This design was run with modified .lib files in place of the original ASAP7 PDK's. Gate delays, capacitances and power were changed (see the excerpt below), so these are not the results of the original ASAP7. The PDK's .lef, .gds and wire RC files are unchanged.

**src/rtl/window_feed_ctrl.sv**
```systemverilog
// Window feed controller: loads NUM_ROWS windows into row buffers, then shifts KERNEL_SIZE times per pass.
// Optional upstream starvation counter is built only when WFC_STALL_CNT_EN is defined.
//
// state | meaning
// IDLE  | waiting for start
// LOAD  | accepting one window per row, ready high
// SHIFT | shift strobe for KERNEL_SIZE cycles
// DONE  | one-cycle job-complete pulse
module window_feed_ctrl #(
  parameter int DATA_WIDTH  = 32,
  parameter int KERNEL_SIZE = 9,
  parameter int NUM_ROWS    = 8
) (
  input  logic                             clk,
  input  logic                             rst_n,
  input  logic                             start,
  input  logic [7:0]                       cfg_passes,
  input  logic                             i_win_valid,
  input  logic [DATA_WIDTH*KERNEL_SIZE-1:0] i_win_data,
  output logic                             o_win_ready,
  output logic [NUM_ROWS-1:0]              o_load_en,
  output logic [DATA_WIDTH*KERNEL_SIZE-1:0] o_load_data,
  output logic                             o_shift_en,
  output logic                             o_busy,
  output logic                             o_done,
  output logic [15:0]                      o_stall_cnt
);

  localparam int ROW_W = (NUM_ROWS > 1) ? $clog2(NUM_ROWS) : 1;
  localparam int SH_W  = (KERNEL_SIZE > 1) ? $clog2(KERNEL_SIZE) : 1;
  localparam logic [ROW_W-1:0] LAST_ROW   = ROW_W'(NUM_ROWS - 1);
  localparam logic [SH_W-1:0]  SHIFT_LAST = SH_W'(KERNEL_SIZE - 1);

  typedef enum logic [1:0] {
    S_IDLE  = 2'd0,
    S_LOAD  = 2'd1,
    S_SHIFT = 2'd2,
    S_DONE  = 2'd3
  } state_t;

  state_t                           r_state;
  state_t                           w_state_nxt;
  logic [ROW_W-1:0]                 r_row_idx;
  logic [SH_W-1:0]                  r_shift_cnt;
  logic [7:0]                       r_pass_cnt;
  logic [NUM_ROWS-1:0]              r_load_en;
  logic [DATA_WIDTH*KERNEL_SIZE-1:0] r_load_data;
  logic                             w_start_acc;
  logic                             w_hs;
  logic                             w_last_hs;
  logic                             w_shift_end;

  always_ff @(posedge clk or negedge rst_n) begin
    if (!rst_n) r_state <= S_IDLE;
    else        r_state <= w_state_nxt;
  end

  always_comb begin
    w_state_nxt = r_state;
    o_win_ready = 1'b0;
    o_shift_en  = 1'b0;
    o_busy      = 1'b1;
    o_done      = 1'b0;
    w_start_acc = 1'b0;
    w_hs        = 1'b0;
    w_shift_end = 1'b0;
    case (r_state)
      S_IDLE: begin
        o_busy = 1'b0;
        if (start) begin
          w_start_acc = 1'b1;
          w_state_nxt = S_LOAD;
        end
      end
      S_LOAD: begin
        o_win_ready = 1'b1;
        if (i_win_valid) begin
          w_hs = 1'b1;
          if (r_row_idx == LAST_ROW) w_state_nxt = S_SHIFT;
        end
      end
      S_SHIFT: begin
        o_shift_en = 1'b1;
        if (r_shift_cnt == '0) begin
          w_shift_end = 1'b1;
          w_state_nxt = (r_pass_cnt <= 8'd1) ? S_DONE : S_LOAD;
        end
      end
      S_DONE: begin
        o_done      = 1'b1;
        w_state_nxt = S_IDLE;
      end
      default: w_state_nxt = S_IDLE;
    endcase
  end

  assign w_last_hs = w_hs && (r_row_idx == LAST_ROW);

  // The last-row strobe lands in the first SHIFT cycle, so the shift counter is loaded on that same edge.
  always_ff @(posedge clk or negedge rst_n) begin
    if (!rst_n) begin
      r_row_idx   <= '0;
      r_shift_cnt <= '0;
      r_pass_cnt  <= '0;
      r_load_en   <= '0;
      r_load_data <= '0;
    end else begin
      r_load_en <= '0;
      if (w_start_acc) begin
        r_pass_cnt <= (cfg_passes == 8'd0) ? 8'd1 : cfg_passes;
        r_row_idx  <= '0;
      end
      if (w_hs) begin
        r_load_data <= i_win_data;
        r_load_en   <= NUM_ROWS'(1) << r_row_idx;
        r_row_idx   <= w_last_hs ? '0 : r_row_idx + 1'b1;
      end
      if (w_last_hs)                      r_shift_cnt <= SHIFT_LAST;
      else if (o_shift_en && !w_shift_end) r_shift_cnt <= r_shift_cnt - 1'b1;
      if (w_shift_end) r_pass_cnt <= r_pass_cnt - 8'd1;
    end
  end

  assign o_load_en   = r_load_en;
  assign o_load_data = r_load_data;

`ifdef WFC_STALL_CNT_EN
  logic [15:0] r_stall_cnt;

  always_ff @(posedge clk or negedge rst_n) begin
    if (!rst_n)                                  r_stall_cnt <= '0;
    else if (w_start_acc)                        r_stall_cnt <= '0;
    else if (o_win_ready && !i_win_valid && (r_stall_cnt != 16'hFFFF))
                                                 r_stall_cnt <= r_stall_cnt + 16'd1;
  end

  assign o_stall_cnt = r_stall_cnt;
`else
  assign o_stall_cnt = 16'd0;
`endif

endmodule

```
**config.mk**
```make
export PLATFORM = asap7
export DESIGN_NAME = window_feed_ctrl
export DESIGN_NICKNAME = d
export VERILOG_FILES = /design/src/rtl/window_feed_ctrl.sv
export SDC_FILE = /design/constraint.sdc
export NUM_CORES = 1
export LEC_CHECK = 0
export ABC_AREA = 1
export BC_NLDM_LIB_FILES = /design/modified/asap7sc7p5t_AO_RVT_FF_nldm_211120.lib /design/modified/asap7sc7p5t_INVBUF_RVT_FF_nldm_220122.lib /design/modified/asap7sc7p5t_OA_RVT_FF_nldm_211120.lib /design/modified/asap7sc7p5t_SIMPLE_RVT_FF_nldm_211120.lib /design/modified/asap7sc7p5t_SEQ_RVT_FF_nldm_220123.lib
export BUFFER_PORTS_ARGS = -buffer_cell BUFx2_ASAP7_75t_R
export CORE_MARGIN = 1
export CORE_UTILIZATION = 46
export CORNER = BC
export CTS_BUF_LIST = BUFx16f_ASAP7_75t_R
export DETAILED_ROUTE_END_ITERATION = 7
export PLACE_DENSITY_LB_ADDON = 0.05
export SLEW_MARGIN = 20
export SYNTH_ARGS = -nofsm -noshare
export SYNTH_HDL_FRONTEND = slang
export SYNTH_SLANG_ARGS = --single-unit
```
**constraint.sdc**
```tcl
# times in ps, capacitances in fF
create_clock -name clk -period 216 [get_ports clk]
set_input_delay 21.6 -clock clk [delete_from_list [all_inputs] [get_ports clk]]
set_output_delay 21.6 -clock clk [all_outputs]
set_load 2 [all_outputs]
```
**asap7_excerpts/config.mk**
```make
# From asap7/config.mk (excerpt)
# A value set with ?= is a default, which the design's own settings replace.
export DONT_USE_CELLS          = *x1p*_ASAP7* *xp*_ASAP7*
export DONT_USE_CELLS          += SDF* ICG*
export MIN_ROUTING_LAYER       ?= M2
export MIN_CLK_ROUTING_LAYER   ?= M4
export MAX_ROUTING_LAYER       ?= M7
```
**asap7_excerpts/tech.lef**
```lef
# From asap7/lef/asap7_tech_1x_201209.lef (excerpt)
LAYER M1
  TYPE ROUTING ;
  DIRECTION VERTICAL ;
  PITCH 0.036 ;
  WIDTH 0.018 ;
END M1
LAYER M2
  TYPE ROUTING ;
  DIRECTION HORIZONTAL ;
  WIDTH 0.018 ;
  PITCH 0.045 0.036 ;
END M2
LAYER M3
  TYPE ROUTING ;
  DIRECTION VERTICAL ;
  PITCH 0.036 ;
  WIDTH 0.018 ;
END M3
LAYER M4
  TYPE ROUTING ;
  DIRECTION HORIZONTAL ;
  PITCH 0.048 ;
  WIDTH 0.024 ;
END M4
LAYER M5
  TYPE ROUTING ;
  DIRECTION VERTICAL ;
  PITCH 0.048 ;
  WIDTH 0.024 ;
END M5
LAYER M6
  TYPE ROUTING ;
  DIRECTION HORIZONTAL ;
  PITCH 0.064 ;
  WIDTH 0.032 ;
END M6
LAYER M7
  TYPE ROUTING ;
  DIRECTION VERTICAL ;
  PITCH 0.064 ;
  WIDTH 0.032 ;
  TYPE ROUTING ;
  DIRECTION VERTICAL ;
END M7
# From asap7/lef/asap7sc7p5t_28_R_1x_220121a.lef (excerpt)
SITE asap7sc7p5t
  CLASS CORE ;
  SIZE 0.054 BY 0.270 ;
END asap7sc7p5t
```
**asap7_excerpts/setRC.tcl**
```tcl
# From asap7/setRC.tcl (excerpt)
# kohm/um and fF/um, for estimates until the routed wires are extracted.
set_layer_rc -layer M2 -resistance 4.62311E-02 -capacitance 1.84542E-01
set_layer_rc -layer M3 -resistance 3.63251E-02 -capacitance 1.53955E-01
set_layer_rc -layer M4 -resistance 2.03083E-02 -capacitance 1.89434E-01
set_layer_rc -layer M5 -resistance 1.93005E-02 -capacitance 1.71593E-01
set_layer_rc -layer M6 -resistance 1.18619E-02 -capacitance 1.76146E-01
set_layer_rc -layer M7 -resistance 1.25311E-02 -capacitance 1.47030E-01
set_wire_rc -signal -resistance 3.23151E-02 -capacitance 1.73323E-01
set_wire_rc -clock -resistance 5.13971E-02 -capacitance 1.44549E-01
```
**asap7_excerpts/modified/cells.lib**
```liberty
/* modified .lib (not the original values) */
/* Excerpt of the modified library that the flow read. Cells: for some kinds of gate, the type with
   the most instances after synthesis (run 1). Some cells of the worst setup path after layout (run
   1) are included. Delay tables are given for some arcs of that path, cut to the rows and columns
   near its slews and loads. Of an arc's conditions, only those that set its delay on the path are
   kept. Further tables are examples, with their first few index points only. Units and nominal
   conditions, the same in each file, are given once. Everything else is left out. */
/* /design/modified/asap7sc7p5t_AO_RVT_FF_nldm_211120.lib (modified) */
library (asap7sc7p5t_AO_RVT_FF_nldm_211120) {
  delay_model : table_lookup;
  capacitive_load_unit (1,ff);
  leakage_power_unit : "1pW";
  time_unit : "1ps";
  voltage_unit : "1V";
  input_threshold_pct_fall : 50;
  input_threshold_pct_rise : 50;
  nom_voltage : 0.77;
  output_threshold_pct_fall : 50;
  output_threshold_pct_rise : 50;
  slew_lower_threshold_pct_fall : 10;
  slew_lower_threshold_pct_rise : 10;
  slew_upper_threshold_pct_fall : 90;
  slew_upper_threshold_pct_rise : 90;
  lu_table_template (delay_template_7x7_x1) {
    variable_1 : input_net_transition;
    variable_2 : total_output_net_capacitance;
  }
  power_lut_template (power_template_7x7_x1) {
    variable_1 : input_transition_time;
    variable_2 : total_output_net_capacitance;
  }
  cell (AO21x2_ASAP7_75t_R) {
    area : 0.10206;
    leakage_power () {
      value : 84.9053;
    }
    pin (Y) {
      direction : output;
      function : "(A1 * A2) + (B)";
      timing () {
        related_pin : "B";
        timing_sense : positive_unate;
        timing_type : combinational;
        when : "(!A1 * A2)";
        cell_rise (delay_template_7x7_x1) {
          index_1 ("10, 20");
          index_2 ("1.44, 2.88");
          values ( \
            "18.4866, 21.6072", \
            "22.0474, 25.2061" \
          );
        }
      }
      internal_power () {
        related_pin : "B";
        when : "(!A1 * !A2)";
        rise_power (power_template_7x7_x1) {
          index_1 ("5, 10");
          index_2 ("1.44, 2.88, 5.76");
          values ( \
            "0.253855, 0.266565, 0.279969", \
            "0.240994, 0.250764, 0.266009" \
          );
        }
      }
    }
    pin (A1) {
      direction : input;
      capacitance : 0.495708;
    }
    pin (A2) {
      direction : input;
      capacitance : 0.508446;
    }
    pin (B) {
      direction : input;
      capacitance : 0.508649;
    }
  }
}
/* /design/modified/asap7sc7p5t_INVBUF_RVT_FF_nldm_220122.lib (modified) */
library (asap7sc7p5t_INVBUF_RVT_FF_nldm_211120) {
  lu_table_template (delay_template_7x7_x1) {
    variable_1 : input_net_transition;
    variable_2 : total_output_net_capacitance;
  }
  cell (BUFx3_ASAP7_75t_R) {
    area : 0.08748;
    leakage_power () {
      value : 88.7162;
    }
    pin (Y) {
      direction : output;
      function : "A";
    }
    pin (A) {
      direction : input;
      capacitance : 0.686578;
    }
  }
  cell (BUFx6f_ASAP7_75t_R) {
    area : 0.1458;
    pin (Y) {
      direction : output;
      function : "A";
      timing () {
        related_pin : "A";
        timing_sense : positive_unate;
        timing_type : combinational;
        cell_rise (delay_template_7x7_x1) {
          index_1 ("40, 80");
          index_2 ("2.88, 5.76, 11.52");
          values ( \
            "29.0836, 31.8079, 36.4546", \
            "36.0652, 38.9512, 43.7531" \
          );
        }
      }
    }
    pin (A) {
      direction : input;
      capacitance : 1.31983;
    }
  }
  cell (INVx1_ASAP7_75t_R) {
    area : 0.04374;
    leakage_power () {
      value : 32.9424;
    }
    pin (Y) {
      direction : output;
      function : "!A";
    }
    pin (A) {
      direction : input;
      capacitance : 0.499113;
    }
  }
  cell (INVx8_ASAP7_75t_R) {
    area : 0.1458;
    pin (Y) {
      direction : output;
      function : "!A";
      timing () {
        related_pin : "A";
        timing_sense : negative_unate;
        timing_type : combinational;
        cell_fall (delay_template_7x7_x1) {
          index_1 ("5, 10, 20, 40");
          index_2 ("11.52, 23.04");
          values ( \
            "7.9969, 12.2142", \
            "9.87315, 14.0725", \
            "12.4273, 17.6866", \
            "15.807, 22.8311" \
          );
        }
      }
    }
    pin (A) {
      direction : input;
      capacitance : 3.73861;
    }
  }
}
/* /design/modified/asap7sc7p5t_OA_RVT_FF_nldm_211120.lib (modified) */
library (asap7sc7p5t_OA_RVT_FF_nldm_211120) {
  lu_table_template (delay_template_7x7_x1) {
    variable_1 : input_net_transition;
    variable_2 : total_output_net_capacitance;
  }
  cell (OAI21x1_ASAP7_75t_R) {
    area : 0.11664;
    leakage_power () {
      value : 125.457;
    }
    pin (Y) {
      direction : output;
      function : "(!A1 * !A2) + (!B)";
      timing () {
        related_pin : "A1";
        timing_sense : negative_unate;
        timing_type : combinational;
        cell_rise (delay_template_7x7_x1) {
          index_1 ("5, 10, 20");
          index_2 ("0.72, 1.44");
          values ( \
            "6.93793, 8.68144", \
            "8.30786, 10.024", \
            "10.5941, 12.7168" \
          );
        }
      }
    }
    pin (A1) {
      direction : input;
      capacitance : 1.28878;
    }
    pin (A2) {
      direction : input;
      capacitance : 1.12208;
    }
    pin (B) {
      direction : input;
      capacitance : 1.43405;
    }
  }
}
/* /design/modified/asap7sc7p5t_SIMPLE_RVT_FF_nldm_211120.lib (modified) */
library (asap7sc7p5t_SIMPLE_RVT_FF_nldm_250407) {
  lu_table_template (delay_template_7x7) {
    variable_1 : input_net_transition;
    variable_2 : total_output_net_capacitance;
  }
  power_lut_template (power_template_7x7) {
    variable_1 : input_transition_time;
    variable_2 : total_output_net_capacitance;
  }
  cell (AND3x1_ASAP7_75t_R) {
    area : 0.08748;
    cell_leakage_power : 87.6959;
    leakage_power () {
      value : 87.6959;
    }
    pin (Y) {
      direction : output;
      function : "(A * B * C)";
      timing () {
        related_pin : "A";
        timing_sense : positive_unate;
        timing_type : combinational;
        cell_rise (delay_template_7x7) {
          index_1 ("5, 10, 20");
          index_2 ("0.72, 1.44, 2.88");
          values ( \
            "18.1189, 21.0637, 26.092", \
            "19.5634, 22.4917, 27.5123", \
            "22.4267, 25.3704, 30.4068" \
          );
        }
      }
    }
    pin (A) {
      direction : input;
      capacitance : 0.666388;
    }
    pin (B) {
      direction : input;
      capacitance : 0.624696;
    }
    pin (C) {
      direction : input;
      capacitance : 0.658325;
    }
  }
  cell (NAND2x1_ASAP7_75t_R) {
    area : 0.08748;
    cell_leakage_power : 54.0369;
    leakage_power () {
      value : 54.0369;
    }
    pin (Y) {
      direction : output;
      function : "(!A) + (!B)";
    }
    pin (A) {
      direction : input;
      capacitance : 0.776866;
    }
    pin (B) {
      direction : input;
      capacitance : 0.777996;
    }
  }
  cell (NAND2x2_ASAP7_75t_R) {
    area : 0.1458;
    pin (Y) {
      direction : output;
      function : "(!A) + (!B)";
      timing () {
        related_pin : "A";
        timing_sense : negative_unate;
        timing_type : combinational;
        cell_rise (delay_template_7x7) {
          index_1 ("10, 20");
          index_2 ("11.52, 23.04");
          values ( \
            "20.9699, 34.9013", \
            "24.1287, 38.087" \
          );
        }
      }
    }
    pin (A) {
      direction : input;
      capacitance : 1.51134;
    }
    pin (B) {
      direction : input;
      capacitance : 1.59967;
    }
  }
  cell (NOR2x1_ASAP7_75t_R) {
    area : 0.08748;
    cell_leakage_power : 39.9094;
    leakage_power () {
      value : 39.9094;
    }
    pin (Y) {
      direction : output;
      function : "(!A * !B)";
      internal_power () {
        related_pin : "B";
        rise_power (power_template_7x7) {
          index_1 ("5, 10");
          index_2 ("0.72, 1.44, 2.88");
          values ( \
            "0.448738, 0.459109, 0.467449", \
            "0.437208, 0.445808, 0.457142" \
          );
        }
      }
    }
    pin (A) {
      direction : input;
      capacitance : 0.969602;
    }
    pin (B) {
      direction : input;
      capacitance : 0.982729;
    }
  }
  cell (NOR2x2_ASAP7_75t_R) {
    area : 0.1458;
    pin (Y) {
      direction : output;
      function : "(!A * !B)";
      timing () {
        related_pin : "A";
        timing_sense : negative_unate;
        timing_type : combinational;
        cell_fall (delay_template_7x7) {
          index_1 ("5, 10, 20");
          index_2 ("2.88, 5.76");
          values ( \
            "8.03354, 11.219", \
            "9.44334, 12.6473", \
            "11.9784, 15.5369" \
          );
        }
      }
    }
    pin (A) {
      direction : input;
      capacitance : 1.8764;
    }
    pin (B) {
      direction : input;
      capacitance : 1.98166;
    }
  }
  cell (OR2x2_ASAP7_75t_R) {
    area : 0.08748;
    cell_leakage_power : 102.527;
    leakage_power () {
      value : 102.527;
    }
    pin (Y) {
      direction : output;
      function : "(A) + (B)";
      timing () {
        related_pin : "A";
        timing_sense : positive_unate;
        timing_type : combinational;
        cell_rise (delay_template_7x7) {
          index_1 ("5, 10");
          index_2 ("1.44, 2.88");
          values ( \
            "18.5688, 21.6307", \
            "20.5977, 23.6517" \
          );
        }
      }
    }
    pin (A) {
      direction : input;
      capacitance : 0.499484;
    }
    pin (B) {
      direction : input;
      capacitance : 0.497677;
    }
  }
  cell (TIEHIx1_ASAP7_75t_R) {
    area : 0.04374;
    cell_leakage_power : 0.657283;
    leakage_power () {
      value : 0.657283;
    }
    pin (H) {
      direction : output;
      function : "1";
    }
  }
  cell (XOR2x2_ASAP7_75t_R) {
    area : 0.16038;
    cell_leakage_power : 195.573;
    leakage_power () {
      value : 195.573;
    }
    pin (Y) {
      direction : output;
      function : "(A * !B) + (!A * B)";
      timing () {
        related_pin : "A";
        timing_sense : non_unate;
        timing_type : combinational;
        cell_rise (delay_template_7x7) {
          index_1 ("5, 10");
          index_2 ("1.44, 2.88");
          values ( \
            "30.0428, 33.4051", \
            "31.9511, 35.3188" \
          );
        }
      }
    }
    pin (A) {
      direction : input;
      capacitance : 0.85641;
    }
    pin (B) {
      direction : input;
      capacitance : 0.930296;
    }
  }
}
/* /design/modified/asap7sc7p5t_SEQ_RVT_FF_nldm_220123.lib (modified) */
library (asap7sc7p5t_SEQ_RVT_FF_nldm_220123) {
  lu_table_template (delay_template_7x7) {
    variable_1 : input_net_transition;
    variable_2 : total_output_net_capacitance;
  }
  power_lut_template (passive_power_template_7x1) {
    variable_1 : input_transition_time;
  }
  cell (DFFASRHQNx1_ASAP7_75t_R) {
    area : 0.37908;
    leakage_power () {
      value : 173.511;
    }
    pin (QN) {
      direction : output;
      function : "IQN";
      timing () {
        related_pin : "CLK";
        timing_sense : non_unate;
        timing_type : rising_edge;
        cell_rise (delay_template_7x7) {
          index_1 ("10, 20");
          index_2 ("0.72, 1.44, 2.88");
          values ( \
            "42.3049, 46.2011, 52.6167", \
            "45.2835, 49.1801, 55.5952" \
          );
        }
      }
    }
    pin (CLK) {
      direction : input;
      capacitance : 0.407553;
      internal_power () {
        when : "(!D * !RESETN * !SETN * !QN)";
        rise_power (passive_power_template_7x1) {
          index_1 ("5, 10, 20");
          values ( \
            "0.35457, 0.34944, 0.34447" \
          );
        }
      }
    }
    pin (D) {
      direction : input;
      capacitance : 0.504977;
    }
    pin (RESETN) {
      direction : input;
      capacitance : 0.650356;
    }
    pin (SETN) {
      direction : input;
      capacitance : 0.943213;
    }
    ff (IQN,IQNN) {
      clear : "!SETN";
      clocked_on : "CLK";
      next_state : "!D";
      preset : "!RESETN";
    }
  }
}
```
Results with the modified .lib:
Word-level counts from Yosys, hierarchy flattened

Index checks and enable logic that the tools add are counted.

Register bits after elaboration: 313
Input port bits: 300

$add $sub $neg: 3
$lt $le $gt $ge: 1
Equality and inequality tests: 8
Shifts and indexed selects: 1
Multiplexer cells: 25
Reductions and logical operators: 10

Operator list:

| cell                | count |
|---|---|
| $mux 8              | 4 |
| $mux 1              | 10 |
| $mux 2              | 5 |
| $mux 3              | 3 |
| $le 8x1->1 const B  | 1 |
| $logic_not 8->1     | 1 |
| $mux 4              | 2 |
| $ne 2x2->1 const B  | 4 |
| $pmux 2 s4          | 1 |
| $shl 1x3->8 const A | 1 |
| $sub 8x1->8 const B | 1 |
| $reduce_bool 2->1   | 3 |
| $eq 2x2->1 const B  | 2 |
| $logic_not 4->1     | 1 |
| $reduce_and 4->1    | 1 |
| $sub 4x1->4 const B | 1 |
| $add 3x1->3 const B | 1 |
| $eq 3x3->1 const B  | 1 |
| $eq 2x1->1 const B  | 1 |
| $logic_and 1x1->1   | 2 |
| $logic_not 2->1     | 1 |
| $logic_not 1->1     | 1 |

Depth between registers and ports, before layout

Gate-level depths: netlist (run 1).

Word-level depth: 7
Depth in mapped cells: 8
Mapped depth without buffers: 7

Worst setup path before layout (run 1)

No wires, ideal clock.

Kind: reg-to-reg
Start: register r_state[1]
End: register r_load_data[0], in the netlist o_load_data[0]
Library setup time: 16.3 ps
Arrival time: 210.4 ps
Required time: 199.7 ps
Slack: -10.7 ps
Stages on the path, launching flop included: 9
Path through: DFFASRHQNx1 -> INVx3 -> NOR2x2 -> NAND2x2 -> INVx6 -> BUFx12f -> BUFx12f -> NOR2x1 -> AO21x2

Longest elaborated chain between the ends: 2

RTL lines:

| what                   | line | source |
|---|---|---|
| start, declared        | 41   | `state_t r_state;` |
| start signal, assigned | 55   | `else r_state <= w_state_nxt;` |
| $eq 2x1->1             | 67   | `case (r_state)` |
| $mux 1                 | 67   |  |
| end signal, assigned   | 114  | `r_load_data <= i_win_data;` |
| end, declared          | 47   | `logic [DATA_WIDTH*KERNEL_SIZE-1:0] r_load_data;` |

Every way passes these cells.
A chain may end at the register's enable or synchronous reset.

Worst setup path in the final report (run 1)

Start: register r_state[0]
End: register r_load_data[86], in the netlist o_load_data[86]

The elaborated chain is that of the path after synthesis.

Cells and area after synthesis (run 1), for the excerpt's cell types

Instances and area:

| cell type                     | count | area of all instances (um^2) |
|---|---|---|
| INVx1                         | 324   | 14.172 |
| DFFASRHQNx1                   | 313   | 118.652 |
| NOR2x1                        | 308   | 26.944 |
| AO21x2                        | 200   | 20.412 |
| NAND2x1                       | 47    | 4.112 |
| BUFx3                         | 26    | 2.274 |
| OAI21x1                       | 8     | 0.933 |
| BUFx6f                        | 7     | 1.021 |
| AND3x1                        | 5     | 0.437 |
| XOR2x2                        | 2     | 0.321 |
| NAND2x2                       | 1     | 0.146 |
| NOR2x2                        | 1     | 0.146 |
| OR2x2                         | 1     | 0.087 |
| TIEHIx1                       | 1     | 0.044 |
| types not in the excerpt (16) | 166   | 19.246 |
| total                         | 1410  | 208.946 |

Slew, load and delay along the final worst setup path (run 1)

With extracted wires. A load is pins plus wire; the timer also models wire resistance, so a delay can differ from the table's value at that load.

Kind: reg-to-reg
Launch clock arrival: 89.4 ps

Arcs:

| cell type   | timing arc | edges        | wire delay to the input (ps) | input slew (ps) | load (fF) | cell delay (ps) |
|---|---|---|---|---|---|---|
| DFFASRHQNx1 | CLK -> QN  | rise -> rise | 0.0                          | 20.0            | 1.57      | 49.7 |
| BUFx3       | A -> Y     | rise -> rise | 0.1                          | 21.1            | 1.88      | 25.6 |
| NOR2x2      | A -> Y     | rise -> fall | 0.1                          | 11.7            | 2.98      | 9.9 |
| NAND2x2     | A -> Y     | fall -> rise | 0.2                          | 11.6            | 13.79     | 23.6 |
| BUFx6f      | A -> Y     | rise -> rise | 1.4                          | 44.3            | 4.33      | 31.0 |
| INVx8       | A -> Y     | rise -> fall | 0.8                          | 14.3            | 16.23     | 11.9 |
| BUFx12f     | A -> Y     | fall -> fall | 2.4                          | 20.0            | 4.29      | 25.4 |
| BUFx12f     | A -> Y     | fall -> fall | 0.3                          | 9.4             | 12.67     | 23.0 |
| NOR2x1      | B -> Y     | fall -> rise | 3.8                          | 19.9            | 0.68      | 8.2 |
| AO21x2      | B -> Y     | rise -> rise | 0.1                          | 10.4            | 0.64      | 16.9 |

Arrival time: 323.8 ps
Required time: 286.1 ps
Slack: -37.7 ps

Results with the modified .lib:
==> results.txt, run 1 <==
status -> complete, but fails checks
violated checks -> negative setup slack
asr flop ratio synth -> 1.000
Min-Delay Startpoint -> cfg_passes[6]
WL/cell -> 2.274 um
setup violators final -> 287
worst slew pin tran -> 197.3 ps
Worst Reg-to-Reg Cells -> 9
placed wire-length estimate -> 4374 um
starting density of the core -> 0.4663
ANT nets after route -> 0
Placement Rows -> 78
Post-synth top flop -> DFFASRHQNx1
Tot Pwr -> 14.21 mW
Boundary Pins -> 616
Yosys reg bits -> 313
Post-Route Setup TNS -> -6552 ps
layout cell share with drive strength beyond 1 -> 0.6147
clock sink count -> 313
global route overflow -> 0
worst setup margin -> -37.68 ps
unrepaired setup endpoints after global routing -> true
clk slew on worst S/H paths -> 20 ps
type of the worst setup path -> reg -> reg
commonest non-fill, non-tap cell in the layout -> BUFx2
initial DRC count -> 468
largest net degree at the start of global routing -> 43
pre-CTS setup slack -> 2.027 ps
Vias -> 21380
Die X -> 23.31 um
ANT cells -> 0
Final Skew -> 9.254 ps
first-pass GRT wire length -> 9423 um
Final Cell Area -> 363.8 um2
worst hold path class -> in -> reg
Tot GR Track Use -> 0.1373
M2 Wirelength -> 2143 um
Die Ht -> 23.31 um
arrival time worst endpoint -> 324 ps
CTS tree -> built
Worst Hold Depth -> 7
htree depth -> 1
root buf cell -> BUFx16f
R2R Path End -> o_load_data[86]$_DFFE_PN0P_
vias per cell -> 6.208
library cells used by synthesis -> 30
crit path time final -> 253.7 ps
FMAX -> 3942 MHz
Hold Fails Final Rpt -> 0
number of global-route vias before repair -> 17397
Cell Area, Synth -> 208.9 um2
Mapped Cells -> 1410
FF-to-FF setup slack -> -38 ps
most frequent cells in the layout -> 1486 x BUFx2, 327 x INVx1, 313 x DFFASRHQNx1, 313 x TIEHIx1, 200 x AO21x2
Peak supply drop -> 17.53 mV
Slew HR -> 0.3835
final period utilization -> 1.174
LEAKAGE -> 144.1 nW
mean area per synthesized cell -> 0.1482 um2
WL final -> 7830 um
Pwr Density -> 39050 nW/um2
Startpoint Class -> register
synth warn -> 1
Crit path required time -> 286 ps
GP Congestion -> 0.5877
Clock Path Buffers -> 3
full die area -> 543.4 um2
Port Buffers -> 599
M4 wire length -> 1305 um
Area Overhead vs Synth -> 74.11%
worst skew pair latency -> 89 ps
critical path fanouts, max -> 8
Critical Path End Type -> register
core area -> 448.1 um2
hold worst-path end -> r_pass_cnt[6]$_DFFE_PN0P_
Final Max Tran Viols -> 0
nets -> 3579
TritonCTS Buffers -> 16
Worst R2R Start -> r_state[0]$_DFFE_PN0P_
drt first pass iters -> 4
Max-Cap Viols -> 0
sequential cell area fraction in the yosys report -> 0.5679
DRC errors left -> 0
Post-DP Area -> 265.6 um2
DR WL M3 -> 3973 um
## state kept, by name, indices dropped and copies added, names as in the netlist
signal       flops
r_state          2
o_load_data    288
o_load_en        8
r_row_idx        3
r_shift_cnt      4
r_pass_cnt       8
## cell usage after synthesis, types with 5 or more instances
cell type    number  share of area
NAND2x1          47          0.020
AO21x1           90          0.038
BUFx12f          23          0.029
NOR2x1          308           0.13
INVx1           324          0.068
AND3x1            5         0.0021
NAND3x1           7         0.0054
BUFx2            22         0.0077
OA21x2            7         0.0034
BUFx6f            7         0.0049
BUFx3            26          0.011
OAI21x1           8         0.0045
AO21x2          200          0.098
DFFASRHQNx1     313           0.57
## critical path: stages (launching register included)
cell	delay, ps
DFFASRHQNx1	50
BUFx3	26
NOR2x2	10
NAND2x2	24
BUFx6f	31
INVx8	12
BUFx12f	25
BUFx12f	23
NOR2x1	8
AO21x2	17
## routing by layer
metal  vias up  part of all wire  GRT usage
M3        2230              0.51     0.2696
M5           6             0.051    0.05289
M6           4           0.00026          0
M2       11142              0.27     0.2907
M1        7567                 -          -
M7           -           0.00064          0
M4         431              0.17    0.06745
## logic make-up (layout without fill, tap and decap cells)
kind of cell           Yosys count  count (layout)  synth area share
buffers and inverters          406            1957            0.1219
flip-flops                     313             313            0.5679
AND/OR/NAND/NOR                374             374            0.1599
other                            2             329         0.0004187
AO/OA/AOI/OAI                  312             312            0.1476
XOR/XNOR                         3               3          0.002303
## through the flow
step / utilization / cells / hold slack (ps)
floorplan: - / 1737 / 3.006
finish: 0.8119 / 3444 / 1.918
global placement: 0.5928 / 2454 / 40.53
detailed placement: 0.5928 / 2454 / 40.19
CTS: 0.7164 / 3028 / -45.49
global route: 0.8119 / 3444 / 0.01510
## how the worst max path moves through the flow
stage / startpoint / end / slack [ps] / depth (start not counted)
2_1_floorplan: r_state[1]$_DFFE_PN0P_ / o_load_data[0]$_DFFE_PN0P_ / -11 / 8
3_3_place_gp: r_state[1]$_DFFE_PN0P_ / o_load_data[118]$_DFFE_PN0P_ / 5 / 7
3_5_place_dp: r_state[1]$_DFFE_PN0P_ / o_load_data[258]$_DFFE_PN0P_ / 2 / 7
4_1_cts: r_state[0]$_DFFE_PN0P_ / o_shift_en / -40 / 4
5_1_grt: r_state[0]$_DFFE_PN0P_ / o_load_data[270]$_DFFE_PN0P_ / -42 / 8
6_report: r_state[0]$_DFFE_PN0P_ / o_load_data[86]$_DFFE_PN0P_ / -38 / 9
## power breakdown
group | internal, mW | switching [mW] | total (mW)
registers | 3.88 | 0.960 | 4.84
clock network | 0.962 | 0.678 | 1.64
logic | 4.50 | 3.22 | 7.73
## repair_timing
item	in CTS	in global routing
gates cloned	31	22
setup buffers	13	10
gates resized for setup	163	220
pin swaps	11	7
hold endpoints to repair	347	294
setup endpoints to repair	103	292
hold buffers	505	387
## final cells by class
class	instances	area, um2
Multi-Input combinational cell	689	74.88
Fill cell	1647	84.29
Tie cell	329	14.39
Timing Repair inverter	9	1.531
Timing Repair Buffer	1594	129.2
Sequential cell	313	118.7
Tap cell	156	4.549
Clock inverter	10	0.6124
Clock buffer	17	5.453
Inverter	327	14.52
Note: power is estimated with default switching activity, not from simulation.
==> run 2: changes to the inputs <==
- CORE_ASPECT_RATIO: default -> 1.75
Results with the modified .lib:
==> run 2 against run 1 <==
Against the previous run: the flow finishes with violations (negative hold slack, negative setup slack); global-route usage fell by 0.23 points; count of clock-buffer cells in the layout fell by 2; via count is 1.0% lower; cell area shrank 0.65%; wire length is 3.4% lower; clock skew is 1.5 ps lower; utilization is 0.93 points lower; worst setup slack lost 0.17 ps; combinational power fell by 2%; final cell count increased by 1.1%.
==> results.txt, run 2 (same netlist as run 1, synthesis figures left out) <==
status -> complete, but fails checks
violated checks -> negative hold slack, negative setup slack
GP Congestion -> 0.5875
WL final -> 7562 um
type of the worst setup path -> reg -> reg
clk slew on worst S/H paths -> 23 ps
Hold Fails Final Rpt -> 1
nets -> 3566
Psw -> 4.764 mW
full die area -> 546.8 um2
Placement Rows -> 104
TritonCTS Buffers -> 15
Crit path required time -> 286 ps
Area Overhead vs Synth -> 72.97%
worst hold path class -> in -> reg
Final Cell Area -> 361.4 um2
initial DRC count -> 549
Die X -> 18.11 um
hold worst-path end -> o_load_data[77]$_DFFE_PN0P_
worst setup margin -> -37.85 ps
Worst Hold Depth -> 4
Sw Ratio -> 0.3435
Startpoint Class -> register
Clock Path Buffers -> 3
most used cell, CP -> BUFx12f
DRC errors left -> 0
global route overflow -> 0
htree depth -> 1
drt first pass iters -> 4
core area -> 450.3 um2
Vias -> 21157
Tot GR Track Use -> 0.1350
critical path fanouts, max -> 12
Cell Int Power -> 9.107 mW
Final Max Tran Viols -> 0
clock sink count -> 313
ANT nets after route -> 0
vias per cell -> 6.078
unrepaired setup endpoints after global routing -> true
final period utilization -> 1.175
Max-Cap Viols -> 0
sequential power share -> 0.347
LEAKAGE -> 141.6 nW
Slew HR -> 0.7424
CTS tree -> built
setup violators final -> 304
M4 wire length -> 1278 um
layout cell share with drive strength beyond 1 -> 0.6062
Critical Path End Type -> register
Clk pwr share -> 0.109
M2 Wirelength -> 2191 um
Critical-path top delay cell -> DFFASRHQNx1
Post-DP Area -> 268.2 um2
FMAX -> 3939 MHz
CP max stage delay -> 50 ps
worst slew pin tran -> 82.42 ps
root buf cell -> BUFx16f
max FFs per register -> 288
Final Skew -> 7.715 ps
DR WL M3 -> 3831 um
Worst Reg-to-Reg Cells -> 9
starting density of the core -> 0.4640
pre-CTS setup slack -> -2.535 ps
Boundary Pins -> 616
Pwr Density -> 38380 nW/um2
Port Buffers -> 599
arrival time worst endpoint -> 324 ps
R2R Path End -> o_load_data[165]$_DFFE_PN0P_
worst skew pair latency -> 87 ps
crit path time final -> 253.9 ps
WL/cell -> 2.172 um
number of global-route vias before repair -> 17564
CP cell instances -> BUFx3, INVx3, NOR2x2, NAND2x2, BUFx12f, INVx13, BUFx12f, NOR2x1, AO21x2
commonest non-fill, non-tap cell in the layout -> BUFx2
largest net degree at the start of global routing -> 55
Worst R2R Start -> r_state[1]$_DFFE_PN0P_
Hold Slack -> -0.06774 ps
Min-Delay Startpoint -> i_win_data[77]
ANT cells -> 0
most frequent cells in the layout -> 1465 x BUFx2, 324 x INVx1, 313 x DFFASRHQNx1, 313 x TIEHIx1, 200 x AO21x2
placed wire-length estimate -> 4371 um
Peak supply drop -> 18.71 mV
logic gate share of total power -> 0.544
FF-to-FF setup slack -> -38 ps
Die Ht -> 30.19 um
first-pass GRT wire length -> 9426 um
## run 2: changes by cell type in the layout (fill, tap and decap cells not counted), sizes merged
| cell | delta |
|---|---|
| BUF | -19 |
| INV | +4 |
## run 2: how the worst max path moves through the flow
stage / from / to
2_1_floorplan: r_state[1]$_DFFE_PN0P_ / o_load_data[0]$_DFFE_PN0P_
3_3_place_gp: r_state[1]$_DFFE_PN0P_ / o_load_data[132]$_DFFE_PN0P_
3_5_place_dp: r_state[1]$_DFFE_PN0P_ / o_load_data[130]$_DFFE_PN0P_
4_1_cts: r_state[1]$_DFFE_PN0P_ / o_win_ready
5_1_grt: r_state[1]$_DFFE_PN0P_ / o_load_data[139]$_DFFE_PN0P_
6_report: r_state[1]$_DFFE_PN0P_ / o_load_data[165]$_DFFE_PN0P_
## run 2: through the flow
stage	TNS, ps	cells	util	hold WS, ps	power, mW
6_report	-6957	3481	0.8025	-0.06774	13.87
5_1_grt	-9120	3481	0.8025	-1.367	14.21
4_1_cts	-6261	3105	0.7281	-44.90	13.10
3_5_place_dp	-17.15	2517	0.5955	41.51	10.45
3_3_place_gp	0	2517	0.5955	41.12	10.39
2_1_floorplan	-2269	1737	-	3.006	8.638
## run 2: routing by layer
metal  vias to the layer above  part of all wire  global-route usage
M1                        7539                 -                   -
M2                       11191              0.29              0.2960
M3                        2135              0.51              0.2750
M4                         290              0.17             0.06384
M5                           2             0.034             0.02919
M6                           0                 0                   0
M7                           -                 0                   0
## run 2: critical path, delay by kind of cell (launching register included)
kind	cells	cell delay (ps)
buffers and inverters	5	116
flip-flops	1	50
AND/OR/NAND/NOR	3	37
AO/OA/AOI/OAI	1	18
## run 2: what timing repair did
item,CTS,global route
hold buffers,518,353
endpoints found under the hold margin,355,293
resized for setup,237,111
gates cloned,38,16
setup buffers,9,6
setup endpoints to repair,155,305
pin swaps,2,1
## run 2: final cells by class
class	instances	area, um2
flip-flops and latches	313	118.7
inverters	327	14.61
well taps	208	6.065
tie cells	329	14.39
repair inverters	14	2.114
clock inverters	9	0.6269
clock buffers	15	4.811
multi-input cells	689	73.42
fillers	1746	88.92
repair buffers	1577	126.7
## run 2: power groups by stage
stage	combinational, mW	clock, mW	sequential (mW)
6_report	7.54	1.51	4.82
5_1_grt	7.78	1.57	4.86
4_1_cts	6.88	1.52	4.69
3_5_place_dp	5.80	0	4.66
3_3_place_gp	5.74	0	4.65
2_1_floorplan	4.08	0	4.56
==> run 3: changes to the inputs <==
- PLACE_DENSITY: default -> 0.78
- PLACE_DENSITY_LB_ADDON: 0.05 -> default
Results with the modified .lib:
==> run 3 against run 2 <==
Against the previous run: the run ends with negative setup slack unresolved; clock power barely moved; die area stayed put; worst setup slack improved by 1.4 ps; via count increased by 4.3%; critical path depth decreased by 1; worst hold slack better by 0.15 ps; clock skew down 0.78 ps; sequential power shrank 2%; first-iteration DRC count down 1.3%; final cell count shrank 0.40%; sequential share of layout area up 1.1 points.
==> results.txt, run 3 (same netlist as run 1, synthesis figures left out) <==
Final Max Tran Viols -> 0
htree depth -> 1
violated checks -> negative setup slack
critical path fanouts, max -> 12
Tot GR Track Use -> 0.1385
Die Ht -> 30.19 um
Boundary Pins -> 616
TritonCTS Buffers -> 15
layout cell share with drive strength beyond 1 -> 0.5686
worst slew pin tran -> 219.6 ps
Placement Rows -> 104
final period utilization -> 1.169
clk slew on worst S/H paths -> 23 ps
setup violators final -> 291
Hold Fails Final Rpt -> 0
nets -> 3551
root buf cell -> BUFx16f
Critical Path End Type -> register
Finished Core Util -> 0.7761
Tot Pwr -> 13.38 mW
placed wire-length estimate -> 4158 um
Worst Reg-to-Reg Cells -> 8
status -> complete, but fails checks
dpl cells -> 2510
Worst R2R Start -> r_state[0]$_DFFE_PN0P_
max FFs per register -> 288
FMAX -> 3962 MHz
LEAKAGE -> 131.3 nW
commonest non-fill, non-tap cell in the layout -> BUFx2
Clk pwr share -> 0.114
Max-Cap Viols -> 0
Sw Ratio -> 0.3465
drt first pass iters -> 4
Worst Setup SP -> r_state[0]$_DFFE_PN0P_
full die area -> 546.8 um2
arrival time worst endpoint -> 323 ps
Clock Path Buffers -> 3
Peak supply drop -> 23.72 mV
Die X -> 18.11 um
number of global-route vias before repair -> 18060
unrepaired setup endpoints after global routing -> true
Min-Delay Startpoint -> i_win_data[1]
Filler cells -> 1298
first-pass GRT wire length -> 9665 um
R2R Path End -> o_load_data[20]$_DFFE_PN0P_
logic gate share of total power -> 0.532
Post-DP Area -> 267.4 um2
type of the worst setup path -> reg -> reg
GP Congestion -> 0.5832
DRC errors left -> 0
Final Cell Area -> 349.5 um2
WL final -> 8258 um
sequential power share -> 0.354
worst hold path class -> in -> reg
Startpoint Class -> register
Pwr Density -> 38280 nW/um2
Psw -> 4.636 mW
ANT nets after route -> 0
FF-to-FF setup slack -> -36 ps
Crit path required time -> 287 ps
starting density of the core -> 0.4640
Port Buffers -> 599
worst setup margin -> -36.41 ps
pre-CTS setup slack -> -2.579 ps
WL/cell -> 2.382 um
Area Overhead vs Synth -> 67.28%
Worst Hold Depth -> 4
hold worst-path end -> o_load_data[1]$_DFFE_PN0P_
Final Skew -> 6.934 ps
most frequent cells in the layout -> 1482 x BUFx2, 324 x INVx1, 313 x DFFASRHQNx1, 313 x TIEHIx1, 279 x NOR2x1
clock sink count -> 313
Layout Cells excl Fill -> 3467
vias per cell -> 6.362
core area -> 450.3 um2
ANT cells -> 0
Slew HR -> 0.3137
worst skew pair latency -> 89 ps
Post-Route Setup TNS -> -6514 ps
initial DRC count -> 542
CTS tree -> built
largest net degree at the start of global routing -> 51
Cell Int Power -> 8.742 mW
Hold Slack -> 0.08205 ps
global route overflow -> 0
Vias -> 22057
crit path time final -> 252.4 ps
==> run 3: cell types whose count changed in the layout (fill, tap and decap cells not counted), sizes merged <==
| cell | change |
|---|---|
| BUF | -6 |
| INV | -9 |
| CKINVDC | +1 |
==> run 3: routing by layer <==
| layer | vias to the layer above | GRT usage | routed length [um] |
|---|---|---|---|
| M7 | - | 0 | 5 |
| M6 | 2 | 0 | 1 |
| M5 | 4 | 0.03938 | 422 |
| M4 | 387 | 0.06132 | 1476 |
| M3 | 2799 | 0.3016 | 4244 |
| M2 | 11355 | 0.2738 | 2107 |
| M1 | 7510 | - | - |
==> run 3: final cells by class <==
type	count	area, um2	share of cell area
Tie cell	329	14.39	0.04117
Clock inverter	10	0.8894	0.002545
Inverter	327	14.59	0.04176
Timing Repair inverter	5	0.6707	0.001919
Sequential cell	313	118.7	0.3395
Timing Repair Buffer	1571	122.9	0.3515
Tap cell	208	6.065	0.01735
Multi-Input combinational cell	689	66.60	0.1905
Clock buffer	15	4.811	0.01377
==> run 3: power groups by stage <==
stage,Sequential (mW),Clock (mW),Combinational [mW]
2_1_floorplan,4.56,0,4.08
3_3_place_gp,4.65,0,5.64
3_5_place_dp,4.67,0,5.72
4_1_cts,4.60,1.52,6.33
5_1_grt,4.76,1.57,7.30
6_report,4.74,1.52,7.12
==> run 3: how the worst max path moves through the flow <==
stage / end / slack [ps] / cells after the start
after floorplan: o_load_data[0]$_DFFE_PN0P_ / -11 / 8
after global placement: o_load_data[109]$_DFFE_PN0P_ / 0.4 / 7
after detailed placement: o_load_data[102]$_DFFE_PN0P_ / -3 / 7
after CTS: o_busy / -30 / 4
after global routing: o_load_data[20]$_DFFE_PN0P_ / -39 / 8
final: o_load_data[20]$_DFFE_PN0P_ / -36 / 8
==> run 3: worst max-delay path: stages, from the launching register on <==
cell and delay [ps]:
DFFASRHQNx1 50, BUFx3 26, NOR2x2 11, NAND2x2 26
INVx8 24, BUFx6f 35, BUFx6f 24, NOR2x1 9
AO21x2 18
==> run 3: repair_timing <==
item	4_1_cts	5_1_grt
pin swaps	0	2
hold buffers	514	374
setup buffers	10	8
hold endpoints to repair	351	299
setup endpoints to repair	114	301
resized for setup	63	86
cloned	17	10
